## config.mk

```make
export PLATFORM = asap7
export DESIGN_NAME = regfile_init_bypass
export DESIGN_NICKNAME = d
export VERILOG_FILES = /design/src/rtl/regfile_init_bypass.sv
export SDC_FILE = /design/constraint.sdc
export NUM_CORES = 1
export LEC_CHECK = 0
export BUFFER_PORTS_ARGS = -buffer_cell BUFx2_ASAP7_75t_R
export CORE_MARGIN = 2
export CORE_UTILIZATION = 55
export CORNER = TC
export CTS_BUF_LIST = BUFx8_ASAP7_75t_R
export DETAILED_ROUTE_END_ITERATION = 12
export MAX_ROUTING_LAYER = M5
export PLACE_DENSITY = 0.82
export SETUP_SLACK_MARGIN = 30.0
export SYNTH_ARGS = -nofsm -noshare
export SYNTH_HDL_FRONTEND = slang
export SYNTH_SLANG_ARGS = --single-unit
export TNS_END_PERCENT = 1
```

## constraint.sdc

```tcl
# times in ps, capacitances in fF
create_clock -name clk -period 405 [get_ports clk]
set_input_delay 81 -clock clk [delete_from_list [all_inputs] [get_ports clk]]
set_output_delay 81 -clock clk [all_outputs]
set_load 5 [all_outputs]
```

## src/rtl/regfile_init_bypass.sv

```systemverilog
// -----------------------------------------------------------------------------
// regfile_init_bypass
//
// Single-write, dual-read register file for the decode stage. It feeds the ALU
// operand muxes.
//
// After reset, or after a clr request, a walker loads every register in
// sequence, one per clock. The stack-pointer register gets SP_INIT and every
// other register gets zero. Reads return zero and writes are refused until the
// walk finishes and ready rises. Register 0 is hard-wired to read zero.
//
// Parameters
//   DATA_WIDTH : register width in bits
//   ADDR_WIDTH : index width; DEPTH = 2**ADDR_WIDTH registers
//   SP_INDEX   : register loaded with SP_INIT during init (1..DEPTH-1)
//   SP_INIT    : init value for SP_INDEX (truncated/zero-extended)
//   BYPASS     : 1 = same-cycle write data forwarded to the read ports
//
// Ports
//   clk      in   clock; all state updates on the rising edge
//   rst_n    in   asynchronous active-low reset
//   clr      in   synchronous request to re-run initialisation (RUN only)
//   we3      in   write enable
//   a1, a2   in   read addresses
//   a3       in   write address
//   wd3      in   write data
//   rd1, rd2 out  combinational read data
//   ready    out  high in RUN; writes are accepted only while high
//   wr_drop  out  registered one-cycle pulse: a write request was discarded
// -----------------------------------------------------------------------------
module regfile_init_bypass #(
  parameter int          DATA_WIDTH = 32,
  parameter int          ADDR_WIDTH = 5,
  parameter int          SP_INDEX   = 2,
  parameter logic [31:0] SP_INIT    = 32'h7fff_efe4,
  parameter bit          BYPASS     = 1'b1
) (
  input  logic                  clk,
  input  logic                  rst_n,
  input  logic                  clr,
  input  logic                  we3,
  input  logic [ADDR_WIDTH-1:0] a1,
  input  logic [ADDR_WIDTH-1:0] a2,
  input  logic [ADDR_WIDTH-1:0] a3,
  input  logic [DATA_WIDTH-1:0] wd3,
  output logic [DATA_WIDTH-1:0] rd1,
  output logic [DATA_WIDTH-1:0] rd2,
  output logic                  ready,
  output logic                  wr_drop
);

  localparam int DEPTH = 1 << ADDR_WIDTH;

  // Index of the last register, the stack-pointer index, and the stack-pointer
  // init value, each resized to the width of the signal it is compared with or
  // loaded into.
  localparam logic [ADDR_WIDTH-1:0] LAST_IDX = '1;
  localparam logic [ADDR_WIDTH-1:0] SP_IDX   = ADDR_WIDTH'(SP_INDEX);
  localparam logic [DATA_WIDTH-1:0] SP_VAL   = DATA_WIDTH'(SP_INIT);

  typedef enum logic {
    ST_INIT = 1'b0,
    ST_RUN  = 1'b1
  } state_e;

  state_e                  state_q,    state_d;
  logic [ADDR_WIDTH-1:0]   init_cnt_q, init_cnt_d;
  logic                    wr_drop_q,  wr_drop_d;

  // Array write port, shared by the init walker and the normal write path.
  logic                    mem_we;
  logic [ADDR_WIDTH-1:0]   mem_waddr;
  logic [DATA_WIDTH-1:0]   mem_wdata;

  logic [DATA_WIDTH-1:0]   mem_q [DEPTH];

  // A write request that would actually change the array. Writes to x0 are
  // discarded silently, so they never count as dropped.
  logic wr_req;
  assign wr_req = we3 && (a3 != '0);

  // ---------------------------------------------------------------------------
  // Next-state logic
  // ---------------------------------------------------------------------------
  always_comb begin
    // NOTE: every signal assigned in this block gets a default first, so no
    // path through the case statement leaves one unassigned. That prevents
    // latch inference.
    state_d    = state_q;
    init_cnt_d = init_cnt_q;
    wr_drop_d  = 1'b0;
    mem_we     = 1'b0;
    mem_waddr  = a3;
    mem_wdata  = wd3;

    unique case (state_q)
      ST_INIT: begin
        // The walker owns the write port. clr is ignored and any real write
        // request is refused, which shows up as wr_drop.
        mem_we     = 1'b1;
        mem_waddr  = init_cnt_q;
        mem_wdata  = (init_cnt_q == SP_IDX) ? SP_VAL : '0;
        init_cnt_d = init_cnt_q + 1'b1;      // wraps to 0 after LAST_IDX
        wr_drop_d  = wr_req;
        if (init_cnt_q == LAST_IDX) begin
          state_d = ST_RUN;
        end
      end

      ST_RUN: begin
        if (clr) begin
          // clr wins over a write in the same cycle.
          state_d    = ST_INIT;
          init_cnt_d = '0;
          wr_drop_d  = wr_req;
        end else begin
          mem_we = wr_req;
        end
      end

      default: begin
        state_d    = ST_INIT;
        init_cnt_d = '0;
      end
    endcase
  end

  // ---------------------------------------------------------------------------
  // Control state: asynchronous reset puts the block back at the start of init
  // ---------------------------------------------------------------------------
  always_ff @(posedge clk or negedge rst_n) begin
    // NOTE: sequential state uses non-blocking assignments only. Every flop
    // then samples values from before the edge, whatever order the blocks
    // run in.
    if (!rst_n) begin
      state_q    <= ST_INIT;
      init_cnt_q <= '0;
      wr_drop_q  <= 1'b0;
    end else begin
      state_q    <= state_d;
      init_cnt_q <= init_cnt_d;
      wr_drop_q  <= wr_drop_d;
    end
  end

  // ---------------------------------------------------------------------------
  // Register array
  // ---------------------------------------------------------------------------
  // NOTE: the array has no reset. The init walker gives it defined contents,
  // and reads are forced to zero until then. This lets it map onto plain
  // storage without a reset network.
  always_ff @(posedge clk) begin
    if (mem_we) begin
      mem_q[mem_waddr] <= mem_wdata;
    end
  end

  // ---------------------------------------------------------------------------
  // Read ports
  // ---------------------------------------------------------------------------
  // Priority: not ready -> 0, x0 -> 0, same-cycle bypass -> wd3, else the array.
  // Bypass applies only in RUN, so it sits below the ready gate.
  function automatic logic [DATA_WIDTH-1:0] read_port(
    input logic                  run,
    input logic [ADDR_WIDTH-1:0] addr,
    input logic                  wr_en,
    input logic [ADDR_WIDTH-1:0] wr_addr,
    input logic [DATA_WIDTH-1:0] wr_data,
    input logic [DATA_WIDTH-1:0] stored
  );
    logic [DATA_WIDTH-1:0] value;
    value = '0;
    if (run && (addr != '0)) begin
      if (BYPASS && wr_en && (wr_addr == addr)) begin
        value = wr_data;
      end else begin
        value = stored;
      end
    end
    return value;
  endfunction

  logic run;
  assign run = (state_q == ST_RUN);

  always_comb begin
    rd1 = read_port(run, a1, we3, a3, wd3, mem_q[a1]);
    rd2 = read_port(run, a2, we3, a3, wd3, mem_q[a2]);
  end

  // ready follows the state register. Asynchronous reset clears the state,
  // so ready drops as soon as rst_n falls.
  assign ready   = run;
  assign wr_drop = wr_drop_q;

endmodule

```

==> impl_metrics.toml <==
[run_status]
outcome = "finished with violations"
violations = "setup timing"

[drt]
finalWirelength_mm = 27.66
avgRoutedWirePerCell_um = 3.585
drcViolationCount = 0
viasPerCell = 9.722
ant_nets = 0
vias = 74998
drt_first_pass_iters = 5
first_iter_violations = 2873

[yosys]
synthDistinctLibCells = 40
syn_area_um2 = 893.9
avgSynthCellArea_um2 = 0.1224
synth-seq-cells = 1031
synth_seq_area_share_pct = 33.70
ys.flop_type = "DFFHQNx1"
netlist_instances = 7306
async_flop_share_pct = 0.6790
ys.warnings.count = 1

[power]
leakagePower_nw = 858.7
p_per_area_mw_per_mm2 = 18000
ir_worst_vdd_mv = 8.574

[floorplanning]
start_util_pct = 55.60
dieArea_mm2 = 0.001964
num_rows = 148
num_io_pins = 117
core_mm2 = 0.001608
die_w_um = 44.31
fp.dieH_um = 44.31

[clock_tree]
cts_buffers = 121
clock_path_buffers = 3
h-tree-depth = 3
cts_tree = "done"
cts_root_buffer = "BUFx8"
clock_latency_ps = 109
cts_sinks = 1031
path_clk_slew_ps = 15

[global_route]
gr-total-overflow = 0
grt_usage_pct = 21.07
grt_start_max_net_pins = 78
grt_pass1_vias = 63632
grt_pass1_wl_mm = 39.59

[final_layout]
area_growth_pct = 6.704
fin_nets = 7301
fill_cells = 7400
diodes = 0
drive_above_1_share_pct = 29.47

[setup_path]
r2r_start = "ready"
crit_required_ps = 324
arrival_ps = 400
rr_worst_depth = 8
crit_path_end = "rd2[6]"
cp-start-kind = "primary input"
crit_fanout = 30
critPathCaptureType = "output pin"
r2r-end = "mem_q[17][17]"
startpoint = "a2[0]"
worst-setup-path-type = "in2out"
rrSetupSlack_ps = 17

[timing]
setup_viol = 64
fin_worst_skew_ps = 10.03
fin_crit_sh_pct = 118.7
period_needed_ps = 480.6
rsz0062_at_grt = "true"
worst_pin_slew_ps = 250.8
fin_ws_ps = -75.65
whs_ps = 16.78
max_slew_margin_pct = 21.63
hold_violations = 0
slew_violations = 0
fmax_mhz = 2081
tns_ps = -3879

[placement]
gp_congestion = 0.7135
hpwlAfterDp_mm = 18.32
portBuffers = 116

[min_path]
hold_path_class = "in2async"

[flow_run]
drv_cap = 0
-- layer usage --
| metal | routed length [um] | up-vias | track usage, % |
|---|---|---|---|
| M2 | 7409 | 39886 | 36.09 |
| M7 | 0 | - | - |
| M3 | 13620 | 8447 | 34.30 |
| M5 | 1070 | 0 | 3.592 |
| M6 | 0 | 0 | - |
| M4 | 5561 | 960 | 4.463 |
| M1 | - | 25705 | - |
-- timing repair --
| action | CTS | global route |
|---|---|---|
| endpoints found under the hold margin | 10 | 0 |
| hold buffers | 4 | 0 |
| gates resized for setup | 184 | 77 |
| setup buffers | 3 | 1 |
| setup endpoints to repair | 147 | 368 |
| pin swaps | 37 | 93 |
-- logic make-up after synthesis --
| family | synth area share [%] |
|---|---|
| and+or+nand+nor | 23.88 |
| AOI/OAI and AO/OA | 31.61 |
| buffers and inverters | 10.66 |
| DFF | 33.70 |
| xor gates and xnor gates | 0.1435 |
| other | 0.004893 |
-- sequential cells by signal, indices dropped and copies added, names as in the netlist --
signal,flops
mem_q,1024
init_cnt_q,5
ready,1
wr_drop,1
-- where the power goes --
| group | switching (W) | total (W) | internal [W] |
|---|---|---|---|
| Clock | 0.00114 | 0.00244 | 0.00130 |
| Sequential | 0.00163 | 0.00749 | 0.00586 |
| Combinational | 0.00398 | 0.00724 | 0.00326 |
-- cell usage after synthesis, types with 2 or more instances --
cell	n	share of area [%]
OR5x1	2	0.026
AO221x1	67	1.1
INVx1	633	3.1
NAND2x2	3	0.049
BUFx4f	30	0.39
DFFASRHQNx1	7	0.30
BUFx6f	27	0.44
INVx2	3	0.020
OR3x1	201	2.0
BUFx3	177	1.7
AND2x2	168	1.6
OAI21x1	5	0.065
NOR2x1	36	0.35
OR2x2	7	0.069
OA31x2	2	0.049
NOR3x1	2	0.036
AOI21x1	992	13
NAND2x1	939	9.2
OA22x2	2	0.033
BUFx2	606	4.9
OA211x2	897	12
AND3x1	1035	10
OA33x2	128	2.1
AND4x1	33	0.38
AO21x1	132	1.3
AOI221x1	64	1.5
OA21x2	32	0.37
DFFHQNx1	1024	33
AO32x1	35	0.46
XNOR2x2	7	0.13
-- layout by cell type (no fill, tap or decap), drive strengths merged, types with 64 or more instances in the layout --
cell type,Yosys,layout
AND2,169,169
AND3,1035,1035
AO21,132,132
AO221,67,67
AOI21,992,992
AOI221,64,64
BUF,841,808
DFFHQN,1024,1024
INV,637,698
NAND2,942,942
OA211,897,897
OA33,128,128
OR3,201,201
-- metrics by stage --
step                      std cells  area [um^2]  utilization [%]  power (W)  worst slack [ps]
after global routing           7714        953.8            59.33    0.01753            -79.37
after floorplan                7312        901.6                -    0.01328             23.57
after CTS                      7713        950.8            59.14    0.01691            -77.01
after detailed placement       7490        914.0            56.86    0.01454            -62.38
final                          7714        953.8            59.33    0.01717            -75.65
after global placement         7490        914.0            56.86    0.01438            -62.08
-- how the worst min path moves through the flow --
stage / startpoint / endpoint / depth (start not counted)
floorplan: mem_q[6][0] / mem_q[6][0] / 1
global placement: mem_q[2][4] / mem_q[2][4] / 1
detailed placement: mem_q[20][13] / mem_q[20][13] / 1
CTS: rst_n / wr_drop / 4
global route: rst_n / wr_drop / 4
finish: rst_n / wr_drop / 4
-- worst max-delay path: stages --
cell,delay (ps)
BUFx8,26
INVx3,28
BUFx6f,31
OA211x2,61
OA33x2,40
AND3x1,24
AO221x2,43
BUFx3,28
-- layout make-up --
type                            instances  area [um^2]  area share [%]
Multi-Input combinational cell       4796        499.2           52.34
Tap cell                              371        10.82           1.134
Inverter                              637        28.08           2.944
Clock buffer                          152        26.59           2.788
Clock inverter                         64        4.126          0.4326
Tie cell                                7       0.3062         0.03210
Sequential cell                      1031        301.3           31.58
Timing Repair Buffer                  656        83.41           8.745
Note: power is estimated with default switching activity, not from simulation.
